Note: the PDK is modified. The flow below ran on ASAP7 with modified .lib files, in which the cells' delays, pin capacitances and power were randomly rescaled. The results are therefore not those of the original ASAP7. The other PDK files (.lef, .gds, wire RC) are unchanged.

## src/rtl/mem_port_arbiter_if.sv

```systemverilog
// mem_port_arbiter_if
//   Bundles the fetch requester, the load/store requester and the memory
//   port of the shared single-port memory arbiter.
//
//   slave  : the arbiter side (takes requests and mem_rdata, drives grants,
//            read returns and the memory strobe/bus).
//   master : the environment side (fetch stage, LS stage and memory array).
//
//   Signals
//     if_req/if_addr                  fetch read request and address
//     if_gnt/if_rvalid/if_rdata       fetch grant pulse and read return
//     ls_req/ls_we/ls_addr/ls_wdata   LS request, direction and operands
//     ls_gnt/ls_rvalid/ls_rdata       LS grant pulse and read return
//     mem_en/mem_we/mem_addr/mem_wdata  memory access strobe and bus
//     mem_rdata                       memory read data
interface mem_port_arbiter_if #(
  parameter int ADDR_W = 8,
  parameter int DATA_W = 16
);
  logic              if_req;
  logic [ADDR_W-1:0] if_addr;
  logic              if_gnt;
  logic              if_rvalid;
  logic [DATA_W-1:0] if_rdata;

  logic              ls_req;
  logic              ls_we;
  logic [ADDR_W-1:0] ls_addr;
  logic [DATA_W-1:0] ls_wdata;
  logic              ls_gnt;
  logic              ls_rvalid;
  logic [DATA_W-1:0] ls_rdata;

  logic              mem_en;
  logic              mem_we;
  logic [ADDR_W-1:0] mem_addr;
  logic [DATA_W-1:0] mem_wdata;
  logic [DATA_W-1:0] mem_rdata;

  modport slave (
    input  if_req, if_addr,
    output if_gnt, if_rvalid, if_rdata,
    input  ls_req, ls_we, ls_addr, ls_wdata,
    output ls_gnt, ls_rvalid, ls_rdata,
    output mem_en, mem_we, mem_addr, mem_wdata,
    input  mem_rdata
  );

  modport master (
    output if_req, if_addr,
    input  if_gnt, if_rvalid, if_rdata,
    output ls_req, ls_we, ls_addr, ls_wdata,
    input  ls_gnt, ls_rvalid, ls_rdata,
    input  mem_en, mem_we, mem_addr, mem_wdata,
    output mem_rdata
  );
endinterface

```

## src/rtl/mem_port_arbiter.sv

```systemverilog
// mem_port_arbiter
//   Shares the CPU's single-port memory between instruction fetch (IF) and
//   the load/store unit (LS). One transaction is in flight at a time; LS has
//   priority, except that after STARVE_LIM back-to-back LS wins while fetch
//   was waiting, fetch is granted next. Reads wait out the memory's fixed
//   latency and the returned data is steered to the winning requester.
//
//   Ports
//     clk    system clock, rising edge
//     reset  asynchronous, active-low reset (0 = in reset)
//     bus    mem_port_arbiter_if.slave: requests, grants, read returns and
//            the memory port
//     busy   high whenever a transaction is being issued or awaited
//
//   Timing (decision edge N)
//     cycle N+1           : gnt pulse, mem_en (and mem_we for writes)
//     cycle N+1+MEM_LAT   : rvalid + rdata for reads
//     next decision       : end of the first cycle back in IDLE
module mem_port_arbiter #(
  parameter int ADDR_W     = 8,
  parameter int DATA_W     = 16,
  parameter int MEM_LAT    = 1,
  parameter int STARVE_LIM = 4
) (
  input  logic                clk,
  input  logic                reset,
  mem_port_arbiter_if.slave   bus,
  output logic                busy
);

  localparam int CNT_W = $clog2(MEM_LAT + 1);
  localparam int STK_W = $clog2(STARVE_LIM + 1);

  typedef enum logic [1:0] {IDLE, ISSUE, WAIT} state_e;

  // Access latched at the decision edge; it also directly drives the memory
  // bus, so it is only non-zero during ISSUE.
  typedef struct packed {
    logic              we;
    logic [ADDR_W-1:0] addr;
    logic [DATA_W-1:0] wdata;
  } acc_t;

  state_e      state_q,     state_d;
  logic [CNT_W-1:0] cnt_q,  cnt_d;
  logic [STK_W-1:0] streak_q, streak_d;
  logic        win_ls_q,    win_ls_d;
  acc_t        acc_q,       acc_d;
  logic        mem_en_q,    mem_en_d;
  logic        if_gnt_q,    if_gnt_d;
  logic        ls_gnt_q,    ls_gnt_d;
  logic        if_rvalid_q, if_rvalid_d;
  logic        ls_rvalid_q, ls_rvalid_d;
  logic        busy_q,      busy_d;
  logic        rv_d;

  always_comb begin
    state_d  = state_q;
    cnt_d    = cnt_q;
    streak_d = streak_q;
    win_ls_d = win_ls_q;
    acc_d    = '0;
    mem_en_d = 1'b0;
    if_gnt_d = 1'b0;
    ls_gnt_d = 1'b0;

    case (state_q)
      IDLE: begin
        if (bus.if_req || bus.ls_req) begin
          // LS wins unless fetch has been passed over STARVE_LIM times.
          win_ls_d = bus.ls_req &&
                     !(bus.if_req && (streak_q == STK_W'(STARVE_LIM)));
          // An LS win with fetch waiting can only happen below the limit,
          // so the increment never passes STARVE_LIM.
          if (win_ls_d && bus.if_req) streak_d = streak_q + STK_W'(1);
          else                        streak_d = '0;
          if (win_ls_d)
            acc_d = '{we: bus.ls_we, addr: bus.ls_addr, wdata: bus.ls_wdata};
          else
            acc_d = '{we: 1'b0, addr: bus.if_addr, wdata: '0};
          mem_en_d = 1'b1;
          if_gnt_d = !win_ls_d;
          ls_gnt_d = win_ls_d;
          state_d  = ISSUE;
        end
      end
      ISSUE: begin
        if (acc_q.we) begin
          state_d = IDLE;
        end else begin
          state_d = WAIT;
          cnt_d   = CNT_W'(MEM_LAT);
        end
      end
      WAIT: begin
        cnt_d = cnt_q - CNT_W'(1);
        if (cnt_q == CNT_W'(1)) state_d = IDLE;
      end
      default: state_d = IDLE;
    endcase

    // rvalid is registered: raise it for the cycle that will be the last
    // WAIT cycle (counter == 1). Covers MEM_LAT == 1 straight from ISSUE.
    rv_d        = (state_d == WAIT) && (cnt_d == CNT_W'(1));
    if_rvalid_d = rv_d && !win_ls_q;
    ls_rvalid_d = rv_d &&  win_ls_q;
    busy_d      = (state_d != IDLE);
  end

  always_ff @(posedge clk or negedge reset) begin
    if (!reset) begin
      state_q     <= IDLE;
      cnt_q       <= '0;
      streak_q    <= '0;
      win_ls_q    <= 1'b0;
      acc_q       <= '0;
      mem_en_q    <= 1'b0;
      if_gnt_q    <= 1'b0;
      ls_gnt_q    <= 1'b0;
      if_rvalid_q <= 1'b0;
      ls_rvalid_q <= 1'b0;
      busy_q      <= 1'b0;
    end else begin
      state_q     <= state_d;
      cnt_q       <= cnt_d;
      streak_q    <= streak_d;
      win_ls_q    <= win_ls_d;
      acc_q       <= acc_d;
      mem_en_q    <= mem_en_d;
      if_gnt_q    <= if_gnt_d;
      ls_gnt_q    <= ls_gnt_d;
      if_rvalid_q <= if_rvalid_d;
      ls_rvalid_q <= ls_rvalid_d;
      busy_q      <= busy_d;
    end
  end

  assign bus.if_gnt    = if_gnt_q;
  assign bus.ls_gnt    = ls_gnt_q;
  assign bus.if_rvalid = if_rvalid_q;
  assign bus.ls_rvalid = ls_rvalid_q;
  // Read data is a passthrough of the memory, gated so it is 0 off-valid.
  assign bus.if_rdata  = if_rvalid_q ? bus.mem_rdata : '0;
  assign bus.ls_rdata  = ls_rvalid_q ? bus.mem_rdata : '0;
  assign bus.mem_en    = mem_en_q;
  assign bus.mem_we    = acc_q.we;
  assign bus.mem_addr  = acc_q.addr;
  assign bus.mem_wdata = acc_q.wdata;
  assign busy          = busy_q;

endmodule

```

## src/flat_wrapper.sv

```systemverilog
// flat-port wrapper written by rule: the top's interface ports become plain ports
module mem_port_arbiter_flat 
#(
  parameter int ADDR_W     = 8,
  parameter int DATA_W     = 16,
  parameter int MEM_LAT    = 1,
  parameter int STARVE_LIM = 4
)
  (clk, reset, busy, bus_if_req, bus_if_addr, bus_if_gnt, bus_if_rvalid, bus_if_rdata, bus_ls_req, bus_ls_we, bus_ls_addr, bus_ls_wdata, bus_ls_gnt, bus_ls_rvalid, bus_ls_rdata, bus_mem_en, bus_mem_we, bus_mem_addr, bus_mem_wdata, bus_mem_rdata);
  mem_port_arbiter_if #(.ADDR_W(ADDR_W), .DATA_W(DATA_W)) bus_i ();
  input  logic clk;
  input  logic reset;
  output logic busy;
  input wire logic [$bits(bus_i.if_req)-1:0] bus_if_req;
  input wire logic [$bits(bus_i.if_addr)-1:0] bus_if_addr;
  output wire logic [$bits(bus_i.if_gnt)-1:0] bus_if_gnt;
  output wire logic [$bits(bus_i.if_rvalid)-1:0] bus_if_rvalid;
  output wire logic [$bits(bus_i.if_rdata)-1:0] bus_if_rdata;
  input wire logic [$bits(bus_i.ls_req)-1:0] bus_ls_req;
  input wire logic [$bits(bus_i.ls_we)-1:0] bus_ls_we;
  input wire logic [$bits(bus_i.ls_addr)-1:0] bus_ls_addr;
  input wire logic [$bits(bus_i.ls_wdata)-1:0] bus_ls_wdata;
  output wire logic [$bits(bus_i.ls_gnt)-1:0] bus_ls_gnt;
  output wire logic [$bits(bus_i.ls_rvalid)-1:0] bus_ls_rvalid;
  output wire logic [$bits(bus_i.ls_rdata)-1:0] bus_ls_rdata;
  output wire logic [$bits(bus_i.mem_en)-1:0] bus_mem_en;
  output wire logic [$bits(bus_i.mem_we)-1:0] bus_mem_we;
  output wire logic [$bits(bus_i.mem_addr)-1:0] bus_mem_addr;
  output wire logic [$bits(bus_i.mem_wdata)-1:0] bus_mem_wdata;
  input wire logic [$bits(bus_i.mem_rdata)-1:0] bus_mem_rdata;
  assign bus_i.if_req = bus_if_req;
  assign bus_i.if_addr = bus_if_addr;
  assign bus_if_gnt = bus_i.if_gnt;
  assign bus_if_rvalid = bus_i.if_rvalid;
  assign bus_if_rdata = bus_i.if_rdata;
  assign bus_i.ls_req = bus_ls_req;
  assign bus_i.ls_we = bus_ls_we;
  assign bus_i.ls_addr = bus_ls_addr;
  assign bus_i.ls_wdata = bus_ls_wdata;
  assign bus_ls_gnt = bus_i.ls_gnt;
  assign bus_ls_rvalid = bus_i.ls_rvalid;
  assign bus_ls_rdata = bus_i.ls_rdata;
  assign bus_mem_en = bus_i.mem_en;
  assign bus_mem_we = bus_i.mem_we;
  assign bus_mem_addr = bus_i.mem_addr;
  assign bus_mem_wdata = bus_i.mem_wdata;
  assign bus_i.mem_rdata = bus_mem_rdata;
  mem_port_arbiter #(.ADDR_W(ADDR_W), .DATA_W(DATA_W), .MEM_LAT(MEM_LAT), .STARVE_LIM(STARVE_LIM)) u_core (.clk(clk), .reset(reset), .bus(bus_i), .busy(busy));
endmodule
```

## config.mk

```make
export PLATFORM = asap7
export DESIGN_NAME = mem_port_arbiter_flat
export DESIGN_NICKNAME = d
export VERILOG_FILES = /design/src/rtl/mem_port_arbiter_if.sv /design/src/rtl/mem_port_arbiter.sv /design/src/flat_wrapper.sv
export SDC_FILE = /design/constraint.sdc
export NUM_CORES = 1
export LEC_CHECK = 0
export BUFFER_PORTS_ARGS = -buffer_cell BUFx2_ASAP7_75t_R
export CAP_MARGIN = 0
export CORE_ASPECT_RATIO = 0.6
export CORE_MARGIN = 2.5
export CORE_UTILIZATION = 46
export CORNER = WC
export DETAILED_ROUTE_END_ITERATION = 12
export PLACE_DENSITY_LB_ADDON = 0.15
export RECOVER_POWER = 50
export SETUP_SLACK_MARGIN = 10.0
export SLEW_MARGIN = 40
export SYNTH_ARGS = -nofsm -noshare
export SYNTH_HDL_FRONTEND = slang
export SYNTH_SLANG_ARGS = --single-unit
export WC_NLDM_LIB_FILES = /design/modified/asap7sc7p5t_AO_RVT_SS_nldm_211120.lib /design/modified/asap7sc7p5t_INVBUF_RVT_SS_nldm_220122.lib /design/modified/asap7sc7p5t_OA_RVT_SS_nldm_211120.lib /design/modified/asap7sc7p5t_SIMPLE_RVT_SS_nldm_211120.lib /design/modified/asap7sc7p5t_SEQ_RVT_SS_nldm_220123.lib
```

## constraint.sdc

```tcl
# times in ps, capacitances in fF
create_clock -name clk -period 420 [get_ports clk]
set_clock_uncertainty 15 [all_clocks]
set_input_delay 63 -clock clk [delete_from_list [all_inputs] [get_ports clk]]
set_output_delay 63 -clock clk [all_outputs]
set_load 1 [all_outputs]
```

## asap7_excerpts/config.mk

```make
# Excerpt of asap7/config.mk
# The design's config.mk overrides what is set with ?=.
export DONT_USE_CELLS          = *x1p*_ASAP7* *xp*_ASAP7*
export DONT_USE_CELLS          += SDF* ICG*
export MIN_ROUTING_LAYER       ?= M2
export MIN_CLK_ROUTING_LAYER   ?= M4
export MAX_ROUTING_LAYER       ?= M7
```

## asap7_excerpts/tech.lef

```lef
# Excerpt of asap7/lef/asap7_tech_1x_201209.lef
LAYER M1
  TYPE ROUTING ;
  DIRECTION VERTICAL ;
  PITCH 0.036 ;
  WIDTH 0.018 ;
END M1
LAYER M2
  TYPE ROUTING ;
  DIRECTION HORIZONTAL ;
  WIDTH 0.018 ;
  PITCH 0.045 0.036 ;
END M2
LAYER M3
  TYPE ROUTING ;
  DIRECTION VERTICAL ;
  PITCH 0.036 ;
  WIDTH 0.018 ;
END M3
LAYER M4
  TYPE ROUTING ;
  DIRECTION HORIZONTAL ;
  PITCH 0.048 ;
  WIDTH 0.024 ;
END M4
LAYER M5
  TYPE ROUTING ;
  DIRECTION VERTICAL ;
  PITCH 0.048 ;
  WIDTH 0.024 ;
END M5
LAYER M6
  TYPE ROUTING ;
  DIRECTION HORIZONTAL ;
  PITCH 0.064 ;
  WIDTH 0.032 ;
END M6
LAYER M7
  TYPE ROUTING ;
  DIRECTION VERTICAL ;
  PITCH 0.064 ;
  WIDTH 0.032 ;
  TYPE ROUTING ;
  DIRECTION VERTICAL ;
END M7
# Excerpt of asap7/lef/asap7sc7p5t_28_R_1x_220121a.lef
SITE asap7sc7p5t
  CLASS CORE ;
  SIZE 0.054 BY 0.270 ;
END asap7sc7p5t
```

## asap7_excerpts/setRC.tcl

```tcl
# Excerpt of asap7/setRC.tcl
# kohm/um and fF/um, for estimates until the routed wires are extracted.
set_layer_rc -layer M2 -resistance 4.62311E-02 -capacitance 1.84542E-01
set_layer_rc -layer M3 -resistance 3.63251E-02 -capacitance 1.53955E-01
set_layer_rc -layer M4 -resistance 2.03083E-02 -capacitance 1.89434E-01
set_layer_rc -layer M5 -resistance 1.93005E-02 -capacitance 1.71593E-01
set_layer_rc -layer M6 -resistance 1.18619E-02 -capacitance 1.76146E-01
set_layer_rc -layer M7 -resistance 1.25311E-02 -capacitance 1.47030E-01
set_wire_rc -signal -resistance 3.23151E-02 -capacitance 1.73323E-01
set_wire_rc -clock -resistance 5.13971E-02 -capacitance 1.44549E-01
```

## asap7_excerpts/modified/cells.lib

```liberty
/* Modified .lib (not the original ASAP7 values) */
/* Excerpt of the modified library that the flow read. Cells: for some kinds of gate, the type with
   the most total area after synthesis (run 1). Some cells of the worst setup path after layout (run
   1) are included. Some of that path's arcs have their delay table, with only the index points near
   the path's slews and loads. The other tables are samples, cut to their first index points. Units
   and nominal conditions, the same in each file, are given once. Other cells, attributes and tables
   are omitted. */
/* /design/modified/asap7sc7p5t_AO_RVT_SS_nldm_211120.lib (modified) */
library (asap7sc7p5t_AO_RVT_SS_nldm_211120) {
  delay_model : table_lookup;
  capacitive_load_unit (1,ff);
  leakage_power_unit : "1pW";
  time_unit : "1ps";
  voltage_unit : "1V";
  nom_voltage : 0.63;
  lu_table_template (delay_template_7x7_x1) {
    variable_1 : input_net_transition;
    variable_2 : total_output_net_capacitance;
  }
  cell (AO21x1_ASAP7_75t_R) {
    area : 0.08748;
    leakage_power () {
      value : 654.184;
    }
    pin (Y) {
      direction : output;
      function : "(A1 * A2) + (B)";
      timing () {
        related_pin : "A2";
        timing_sense : positive_unate;
        timing_type : combinational;
        cell_rise (delay_template_7x7_x1) {
          index_1 ("40, 80, 160, 320");
          index_2 ("0.72, 1.44, 2.88");
          values ( \
            "33.7566, 38.8548, 48.1912", \
            "41.0453, 46.24, 55.7451", \
            "51.5512, 56.9092, 66.4664", \
            "65.5612, 71.4581, 81.2734" \
          );
        }
      }
    }
    pin (A1) {
      direction : input;
      capacitance : 0.565957;
    }
    pin (A2) {
      direction : input;
      capacitance : 0.581077;
    }
    pin (B) {
      direction : input;
      capacitance : 0.582055;
    }
  }
}
/* /design/modified/asap7sc7p5t_INVBUF_RVT_SS_nldm_220122.lib (modified) */
library (asap7sc7p5t_INVBUF_RVT_SS_nldm_211120) {
  lu_table_template (delay_template_7x7_x1) {
    variable_1 : input_net_transition;
    variable_2 : total_output_net_capacitance;
  }
  power_lut_template (power_template_7x7_x1) {
    variable_1 : input_transition_time;
    variable_2 : total_output_net_capacitance;
  }
  cell (BUFx2_ASAP7_75t_R) {
    area : 0.0729;
    leakage_power () {
      value : 867.514;
    }
    pin (Y) {
      direction : output;
      function : "A";
      timing () {
        related_pin : "A";
        timing_sense : positive_unate;
        timing_type : combinational;
        cell_rise (delay_template_7x7_x1) {
          index_1 ("5, 10");
          index_2 ("1.44, 2.88, 5.76");
          values ( \
            "20.2579, 24.655, 32.6733", \
            "21.8325, 26.2492, 34.185" \
          );
        }
      }
    }
    pin (A) {
      direction : input;
      capacitance : 0.48624;
    }
  }
  cell (INVx1_ASAP7_75t_R) {
    area : 0.04374;
    leakage_power () {
      value : 572.798;
    }
    pin (Y) {
      direction : output;
      function : "!A";
      timing () {
        related_pin : "A";
        timing_sense : negative_unate;
        timing_type : combinational;
        cell_rise (delay_template_7x7_x1) {
          index_1 ("20, 40, 80");
          index_2 ("0.72, 1.44, 2.88");
          values ( \
            "11.8638, 15.6225, 22.8662", \
            "15.7308, 20.9244, 28.7865", \
            "20.8493, 28.0812, 38.9407" \
          );
        }
      }
      internal_power () {
        related_pin : "A";
        rise_power (power_template_7x7_x1) {
          index_1 ("5, 10, 20");
          index_2 ("0.72, 1.44, 2.88");
          values ( \
            "0.0584858, 0.0593887, 0.0600305", \
            "0.0568139, 0.0581009, 0.0588574", \
            "0.0548982, 0.055788, 0.0567361" \
          );
        }
      }
    }
    pin (A) {
      direction : input;
      capacitance : 0.503526;
    }
  }
}
/* /design/modified/asap7sc7p5t_OA_RVT_SS_nldm_211120.lib (modified) */
library (asap7sc7p5t_OA_RVT_SS_nldm_211120) {
  lu_table_template (delay_template_7x7_x1) {
    variable_1 : input_net_transition;
    variable_2 : total_output_net_capacitance;
  }
  cell (OA21x2_ASAP7_75t_R) {
    area : 0.10206;
    leakage_power () {
      value : 1048.19;
    }
    pin (Y) {
      direction : output;
      function : "(A1 * B) + (A2 * B)";
    }
    pin (A1) {
      direction : input;
      capacitance : 0.554045;
    }
    pin (A2) {
      direction : input;
      capacitance : 0.586358;
    }
    pin (B) {
      direction : input;
      capacitance : 0.574137;
    }
  }
  cell (OA31x2_ASAP7_75t_R) {
    area : 0.2187;
    pin (Y) {
      direction : output;
      function : "(A1 * B1) + (A2 * B1) + (A3 * B1)";
      timing () {
        related_pin : "A1";
        timing_sense : positive_unate;
        timing_type : combinational;
        cell_rise (delay_template_7x7_x1) {
          index_1 ("20, 40, 80");
          index_2 ("5.76, 11.52, 23.04");
          values ( \
            "56.2767, 74.1161, 108.514", \
            "62.6351, 80.4638, 114.853", \
            "74.3438, 92.1389, 126.551" \
          );
        }
      }
    }
    pin (A1) {
      direction : input;
      capacitance : 0.886842;
    }
    pin (A2) {
      direction : input;
      capacitance : 0.891442;
    }
    pin (A3) {
      direction : input;
      capacitance : 1.08442;
    }
    pin (B1) {
      direction : input;
      capacitance : 0.503451;
    }
  }
}
/* /design/modified/asap7sc7p5t_SIMPLE_RVT_SS_nldm_211120.lib (modified) */
library (asap7sc7p5t_SIMPLE_RVT_SS_nldm_211120) {
  lu_table_template (delay_template_7x7_x1) {
    variable_1 : input_net_transition;
    variable_2 : total_output_net_capacitance;
  }
  power_lut_template (power_template_7x7_x1) {
    variable_1 : input_transition_time;
    variable_2 : total_output_net_capacitance;
  }
  cell (AND2x2_ASAP7_75t_R) {
    area : 0.08748;
    leakage_power () {
      value : 880.799;
    }
    pin (Y) {
      direction : output;
      function : "(A * B)";
      timing () {
        related_pin : "A";
        timing_sense : positive_unate;
        timing_type : combinational;
        cell_rise (delay_template_7x7_x1) {
          index_1 ("5, 10");
          index_2 ("1.44, 2.88");
          values ( \
            "23.7985, 28.5704", \
            "24.9978, 29.7673" \
          );
        }
      }
      internal_power () {
        related_pin : "B";
        rise_power (power_template_7x7_x1) {
          index_1 ("5, 10, 20");
          index_2 ("1.44, 2.88, 5.76");
          values ( \
            "0.0833088, 0.0869388, 0.0901626", \
            "0.08229, 0.0856794, 0.0889914", \
            "0.0801594, 0.0832986, 0.0864258" \
          );
        }
      }
    }
    pin (A) {
      direction : input;
      capacitance : 0.340097;
    }
    pin (B) {
      direction : input;
      capacitance : 0.372695;
    }
  }
  cell (NAND2x1_ASAP7_75t_R) {
    area : 0.08748;
    leakage_power () {
      value : 418.159;
    }
    pin (Y) {
      direction : output;
      function : "(!A) + (!B)";
      timing () {
        related_pin : "A";
        timing_sense : negative_unate;
        timing_type : combinational;
        cell_rise (delay_template_7x7_x1) {
          index_1 ("5, 10, 20");
          index_2 ("0.72, 1.44, 2.88");
          values ( \
            "15.7, 20.6783, 30.4251", \
            "17.4246, 22.4456, 32.2328", \
            "21.1351, 26.1256, 35.9132" \
          );
        }
      }
    }
    pin (A) {
      direction : input;
      capacitance : 0.934148;
    }
    pin (B) {
      direction : input;
      capacitance : 0.933688;
    }
  }
  cell (NOR2x1_ASAP7_75t_R) {
    area : 0.08748;
    leakage_power () {
      value : 581.588;
    }
    pin (Y) {
      direction : output;
      function : "(!A * !B)";
      timing () {
        related_pin : "A";
        timing_sense : negative_unate;
        timing_type : combinational;
        cell_rise (delay_template_7x7_x1) {
          index_1 ("5, 10, 20");
          index_2 ("0.72, 1.44, 2.88");
          values ( \
            "14.0841, 18.7807, 28.0714", \
            "15.7326, 20.464, 29.7929", \
            "18.5862, 23.353, 32.7386" \
          );
        }
      }
    }
    pin (A) {
      direction : input;
      capacitance : 0.73336;
    }
    pin (B) {
      direction : input;
      capacitance : 0.74541;
    }
  }
  cell (OR2x2_ASAP7_75t_R) {
    area : 0.08748;
    leakage_power () {
      value : 1087.42;
    }
    pin (Y) {
      direction : output;
      function : "(A) + (B)";
      timing () {
        related_pin : "A";
        timing_sense : positive_unate;
        timing_type : combinational;
        cell_rise (delay_template_7x7_x1) {
          index_1 ("5, 10");
          index_2 ("1.44, 2.88");
          values ( \
            "18.5533, 22.3272", \
            "19.8926, 23.6629" \
          );
        }
      }
    }
    pin (A) {
      direction : input;
      capacitance : 0.402079;
    }
    pin (B) {
      direction : input;
      capacitance : 0.413798;
    }
  }
  cell (TIEHIx1_ASAP7_75t_R) {
    area : 0.04374;
    leakage_power () {
      value : 0.598116;
    }
    pin (H) {
      direction : output;
      function : "1";
    }
  }
}
/* /design/modified/asap7sc7p5t_SEQ_RVT_SS_nldm_220123.lib (modified) */
library (asap7sc7p5t_SEQ_RVT_SS_nldm_220123) {
  lu_table_template (delay_template_7x7) {
    variable_1 : input_net_transition;
    variable_2 : total_output_net_capacitance;
  }
  power_lut_template (passive_power_template_7x1) {
    variable_1 : input_transition_time;
  }
  cell (DFFASRHQNx1_ASAP7_75t_R) {
    area : 0.37908;
    leakage_power () {
      value : 1681.84;
    }
    pin (QN) {
      direction : output;
      function : "IQN";
      timing () {
        related_pin : "CLK";
        timing_sense : non_unate;
        timing_type : rising_edge;
        cell_fall (delay_template_7x7) {
          index_1 ("20, 40, 80");
          index_2 ("1.44, 2.88");
          values ( \
            "97.1343, 111.622", \
            "104.177, 118.674", \
            "115.45, 129.948" \
          );
        }
      }
    }
    pin (CLK) {
      direction : input;
      capacitance : 0.351525;
      internal_power () {
        when : "(!D * !RESETN * !SETN * !QN)";
        rise_power (passive_power_template_7x1) {
          index_1 ("5, 10");
          values ( \
            "0.195287, 0.19384" \
          );
        }
      }
    }
    pin (D) {
      direction : input;
      capacitance : 0.427527;
    }
    pin (RESETN) {
      direction : input;
      capacitance : 0.57026;
    }
    pin (SETN) {
      direction : input;
      capacitance : 0.831392;
    }
    ff (IQN,IQNN) {
      clear : "!SETN";
      clocked_on : "CLK";
      next_state : "!D";
      preset : "!RESETN";
    }
  }
}
```

(results with the modified .lib)
# Cells and area after synthesis (run 1), for the excerpt's cell types
# synth_cells_by_type
cell	count	area_um2
DFFASRHQNx1	37	14.026
AND2x2	52	4.549
INVx1	37	1.618
BUFx2	18	1.312
OA21x2	9	0.919
AO21x1	4	0.350
OA31x2	1	0.219
NAND2x1	2	0.175
NOR2x1	1	0.087
OR2x2	1	0.087
TIEHIx1	1	0.044
types not in the excerpt (13)	34	3.426
all cells	197	26.813

# Cell delays on the worst setup path of the routed design (run 1)
# Extracted parasitics: loads include the wires, and delays are computed at the effective capacitance, not at the whole load.
# layout_launch
path_kind	flip-flop to flip-flop
launch_clock_arrival_ps	58.0
# layout_path_arcs
cell	pins	edge_in_out	input_wire_delay_ps	in_slew_ps	load_fF	cell_delay_ps
DFFASRHQNx1	CLK->QN	rise->fall	0.0	33.3	2.81	115.5
INVx1	A->Y	fall->rise	0.2	60.8	2.59	32.1
OA31x2	A1->Y	rise->rise	0.1	40.4	15.56	91.3
AO21x1	A2->Y	rise->rise	0.8	114.8	0.69	45.4
OA21x2	B->Y	rise->rise	0.0	18.9	0.51	28.7
# layout_capture
arrival_time_ps	372.2
t_required_ps	434.9
slack_ps	62.6

(results with the modified .lib)
==> results of run 1 <==
## through the flow
stage	worst slack [ps]	std cells
finish	62.6	391
global route	49.7	391
CTS	61.9	391
detailed placement	68.1	367
global placement	73.6	367
floorplan	98.2	233
## worst max path at each step
| stage | endpoint | slack [ps] | cells past startpoint |
|---|---|---|---|
| final | u_core.streak_q[0] | 63 | 4 |
| after global routing | u_core.streak_q[0] | 50 | 4 |
| after CTS | u_core.streak_q[0] | 62 | 4 |
| after detailed placement | u_core.streak_q[0] | 68 | 4 |
| after global placement | u_core.streak_q[0] | 74 | 4 |
| after floorplan | u_core.bus.mem_wdata[11] | 98 | 5 |
## layer usage
metal / up-vias / part of all wire, %
M1: 842 / -
M2: 1058 / 29
M3: 165 / 41
M4: 77 / 14
M5: 0 / 15
M6: 0 / 0
M7: - / 0
## area by class of cell
class,count,share of cell area [%]
tap,42,3.22
inverter,38,4.41
tie,37,4.26
multi-input combinational,97,24.1
sequential,37,36.9
clock buffer,7,1.61
timing repair buffer,133,25.5
## cell families (layout without fill, tap and decap cells)
logic type | after synthesis | count (layout) | synth area share [%]
AND/OR/NAND/NOR | 77 | 77 | 25.5
other | 1 | 37 | 0.163
flip-flops | 37 | 37 | 52.3
AO/OA/AOI/OAI | 20 | 20 | 8.59
buffers and inverters | 62 | 178 | 13.4
## flip-flops by register name, indices dropped and copies added (netlist names)
signal / cells
u_core.streak_q: 3
u_core.bus.if_gnt: 1
u_core.bus.mem_wdata: 16
u_core.bus.ls_rvalid: 1
u_core.bus.if_rvalid: 1
u_core.cnt_q: 1
u_core.busy: 1
u_core.state_q: 1
u_core.bus.mem_we: 1
u_core.bus.mem_en: 1
u_core.bus.ls_gnt: 1
u_core.win_ls_q: 1
u_core.bus.mem_addr: 8
## synth_stat cells
cell,number
INVx2,1
AND2x2,52
BUFx2,18
NAND2x1,2
OAI21x1,1
BUFx6f,1
OA31x2,1
INVx1,37
AND3x1,18
AND2x4,1
TIEHIx1,1
AO31x2,1
OR2x2,1
AND4x2,1
AO32x1,2
NOR2x1,1
AOI21x1,1
DFFASRHQNx1,37
BUFx3,4
AND4x1,1
BUFx5,1
OA21x2,9
OA211x2,1
AO21x1,4
## power by group
part	switching [W]	internal (W)	leakage, nW
sequential	0.0000103	0.0000858	31.6
clock	0.0000206	0.0000160	4.12
combinational	0.0000598	0.0000540	164
total	0.0000908	0.000156	200
## layout by cell type, fill, tap and decap left out, drive strengths merged, types with 4 or more instances in the layout
cell,n
AND2,53
INV,38
AND3,18
DFFASRHQN,37
OA21,9
TIEHI,37
BUF,140
AO21,4
## repair_timing
action,in CTS,in global routing
hold buffers,17,0
hold endpoints to repair,17,0
resized for setup,0,0
==> results.toml, run 1 <==
[power]
power_density_nw_per_um2 = 6490
finalPower_w = 0.000247
peakVddDrop_uv = 3340
p_leak_nw = 200

[clock_network]
clock_latency_ps = 59
clk_pin_slew_worst_paths_ps = 34
postCtsSetupBuffers = 0
cts_num_sinks = 37
cts_tree = "built"
cts-root-buf = "BUFx2"
clockBufferDepth = 2
htreeDepth = 2
cts_buffers = 5

[critical_path]
critPathMaxFanout = 28
critPathLaunch = "u_core.streak_q[1]"
cp.arrival_ps = 372
cp-start-kind = "register"
cp_slowest_cell = "DFFASRHQNx1"
r2r_start = "u_core.streak_q[1]"
slowest_delay_ps = 116
worstReg2RegEnd = "u_core.streak_q[0]"
critPathBufInv = 1
worst-r2r-cell-count = 4
critPathKind = "register to register"
reg2reg_slack_ps = 63
endpoint_kind = "register"
crit_chain = "INVx1 -> OA31x2 -> AO21x1 -> OA21x2"
cp.required_ps = 435
crit_family = "compound AO/OA/AOI/OAI gates"

[route]
dr_wl_m4_um = 106
num_vias = 2142
drc_errors = 0
drt_iter0_markers = 49
drt-total-wl_um = 740
wl_per_cell_um = 1.89
viasPerCell = 5.48
wl_m2_um = 217
dr_wl_m3_um = 305
dr.pass1.iters = 2
ant_nets = 0

[grt]
grtUsagem3_pct = 10.0
grt_max_degree = 38
grt.busiest_layer = "M3"
grt-ovfl-total = 0
gr-usage-m2_pct = 9.04
first_global_vias = 2129
grtUsageTotal_pct = 5.58
grtUsagem4_pct = 4.13
grt_pass1_wl_mm = 1.15

[logic_synthesis]
yosys.area.top_type = "DFFASRHQNx1"
ys.warnings.count = 1
yosysSeqAreaShare_pct = 52.3
synth_top_cell_area_share_pct = 52.3
synth.avg_cell_area_um2 = 0.136
ys_seq_elements = 37
netlist_top_cells_area = "DFFASRHQNx1, AND2x2, INVx1"
synth_cells = 197
synth_area_um2 = 26.8
ys_types = 24

[layout]
nFillCells = 332
ff_latch_area_um2 = 14.0
multiInputGateArea_um2 = 9.14
final_layout_size_suffix_gt1_share_pct = 59.6
fin_util_pct = 68.6
postLayoutCellArea_um2 = 38.0
nets = 402
diodes = 0
syn_to_final_growth_pct = 41.8

[floorplanning]
die-area_um2 = 162
die_w_um = 14.9
num_rows = 21
initial_core_util_pct = 48.4
ioPinCount = 116
core_area_um2 = 55.4
die_h_um = 10.9

[placed_design]
gp_congestion = 0.529
dp_hpwl_um = 627
placed_area_um2 = 36.2
port_buffers = 115

[timing]
slew_headroom_pct = 45.7
fin_setup_tns_ps = 0
hold_viol_final = 0
worst_slew_pin_slew_ps = 174
hold_ws_ps = 3.46
setup_violations = 0
clock.fmax_mhz = 2800
rsz0062_at_grt = "false"
fin_crit_sh_pct = 85.1
min_period_ps = 357
drv_slew = 0

[run_status]
status = "finished, final reports clean"

[job]
maxCapViolCount = 0

[hold_path]
hold_path.class = "input pin to async pin"
Note: power is estimated with default switching activity, not from simulation.
==> run 2: changes to the inputs <==
Settings changed: BUFFER_PORTS_ARGS -buffer_cell BUFx2_ASAP7_75t_R to default, CORE_UTILIZATION 46 to 49, DONT_BUFFER_PORTS from default to 1, SETUP_SLACK_MARGIN 10.0 to 30.0.
(results with the modified .lib)
==> run 2 against run 1 <==
  * Clock power grew 3%
  * Utilization shrank 8.1 points
  * Highest routed layer unchanged
  * Critical endpoint unchanged
  * Register-to-register slack lost 9 ps
  * Largest cell class unchanged
==> results.toml, run 2 (synthesis results as in run 1) <==
[timing]
setup_violations = 0
min_period_ps = 367
hold_viol_final = 0
rsz0062_at_grt = "false"
fin_setup_tns_ps = 0
clock.fmax_mhz = 2730
fin_crit_sh_pct = 87.3
drv_slew = 0
worst_slew_pin_slew_ps = 169
slew_headroom_pct = 47.1

[placed_design]
port_buffers = 0
gp_congestion = 0.495
dp_hpwl_um = 578
place_inst = 250

[grt]
grt_pass1_wl_mm = 1.03
grt-ovfl-total = 0
grtUsageTotal_pct = 5.43
first_global_vias = 1795
grt_max_degree = 38

[layout]
syn_to_final_growth_pct = 15.8
diodes = 0
mostFrequentLayoutCells = "AND2x2, BUFx2, INVx1"
nFillCells = 275
final_common_cell = "AND2x2"
largest_reg_flops = 16
nets = 307
instances_no_fill = 295
final_layout_size_suffix_gt1_share_pct = 44.3

[clock_network]
cts_buffers = 5
cts_num_sinks = 37
cts_tree = "built"
cts-root-buf = "BUFx2"
ctsResizeCount = 0
clock_latency_ps = 62
htreeDepth = 2
clk_pin_slew_worst_paths_ps = 38
clockBufferDepth = 2

[hold_path]
hold_path.class = "input pin to async pin"

[floorplanning]
die_h_um = 10.7
die-area_um2 = 156
initial_core_util_pct = 52.2
ioPinCount = 116
die_w_um = 14.5
num_rows = 20
core_area_um2 = 51.3

[critical_path]
critPathKind = "register to register"
cp.arrival_ps = 388
cp-start-kind = "register"
endpoint_kind = "register"
cp.required_ps = 441
critPathMaxFanout = 28

[power]
power_density_nw_per_um2 = 7150
p_leak_nw = 141
peakVddDrop_uv = 2460

[route]
ant_nets = 0
viasPerCell = 6.08
wl_per_cell_um = 2.44
drt-total-wl_um = 721
num_vias = 1794
dr.pass1.iters = 4
drc_errors = 0
drt_iter0_markers = 44

[job]
maxCapViolCount = 0

[run_status]
status = "finished, final reports clean"
[run 2: cell type report]
cell class,instances,area (µm²),share of cell area [%]
flip-flops and latches,37,14.0,45.2
multi-input cells,97,9.14,29.5
repair buffers,38,2.77,8.92
inverters,38,1.66,5.35
tie cells,37,1.62,5.21
well taps,40,1.17,3.76
clock buffers,6,0.510,1.64
clock inverters,2,0.146,0.470
[run 2: final timing paths]
path                                     from                       end  slack [ps]  depth (start not counted)
min in group clk               bus_if_addr[5]    u_core.bus.mem_addr[5]          10                          2
max in group asynchronous               reset    u_core.bus.mem_addr[7]         342                          1
setup / recovery           u_core.streak_q[0]        u_core.streak_q[0]          53                          4
hold reg to reg                  u_core.cnt_q              u_core.cnt_q          73                          1
hold / removal                          reset  u_core.bus.mem_wdata[13]           4                          1
setup reg to reg           u_core.streak_q[0]        u_core.streak_q[0]          53                          4
[run 2: metrics by stage]
step	power (W)	util [%]	worst slack, ps	hold slack, ps	instance area (µm²)
2_1_floorplan	0.000174	-	98.2	19.2	28.4
3_3_place_gp	0.000176	54.0	75.5	20.4	27.7
3_5_place_dp	0.000179	54.0	60.3	20.4	27.7
4_1_cts	0.000224	60.5	56.1	4.86	31.1
5_1_grt	0.000233	60.5	42.7	4.78	31.0
6_report	0.000222	60.5	53.1	3.92	31.0
[run 2: power breakdown]
group          internal (W)  switching, W   total, W
combinational     0.0000337     0.0000540  0.0000878
clock             0.0000140     0.0000236  0.0000377
sequential        0.0000856     0.0000107  0.0000964
total              0.000133     0.0000884   0.000222
[run 2: timing repair]
item	in CTS	in global routing
setup buffers	0	0
hold buffers	37	0
endpoints found under the hold margin	56	0
[run 2: worst max-delay path, stage by stage, from the launching register on]
cell and delay, ps:
DFFASRHQNx1 123, NAND2x1 40, OA31x2 89, AO21x1 46
OA21x2 29
[run 2: metal layers]
| metal | vias up | GRT usage, % | routed length (µm) |
|---|---|---|---|
| M1 | 653 | - | - |
| M2 | 885 | 8.51 | 201 |
| M3 | 182 | 9.46 | 274 |
| M4 | 74 | 4.50 | 124 |
| M5 | 0 | 4.88 | 121 |
| M6 | 0 | 0 | 0 |
| M7 | - | 0 | 0 |
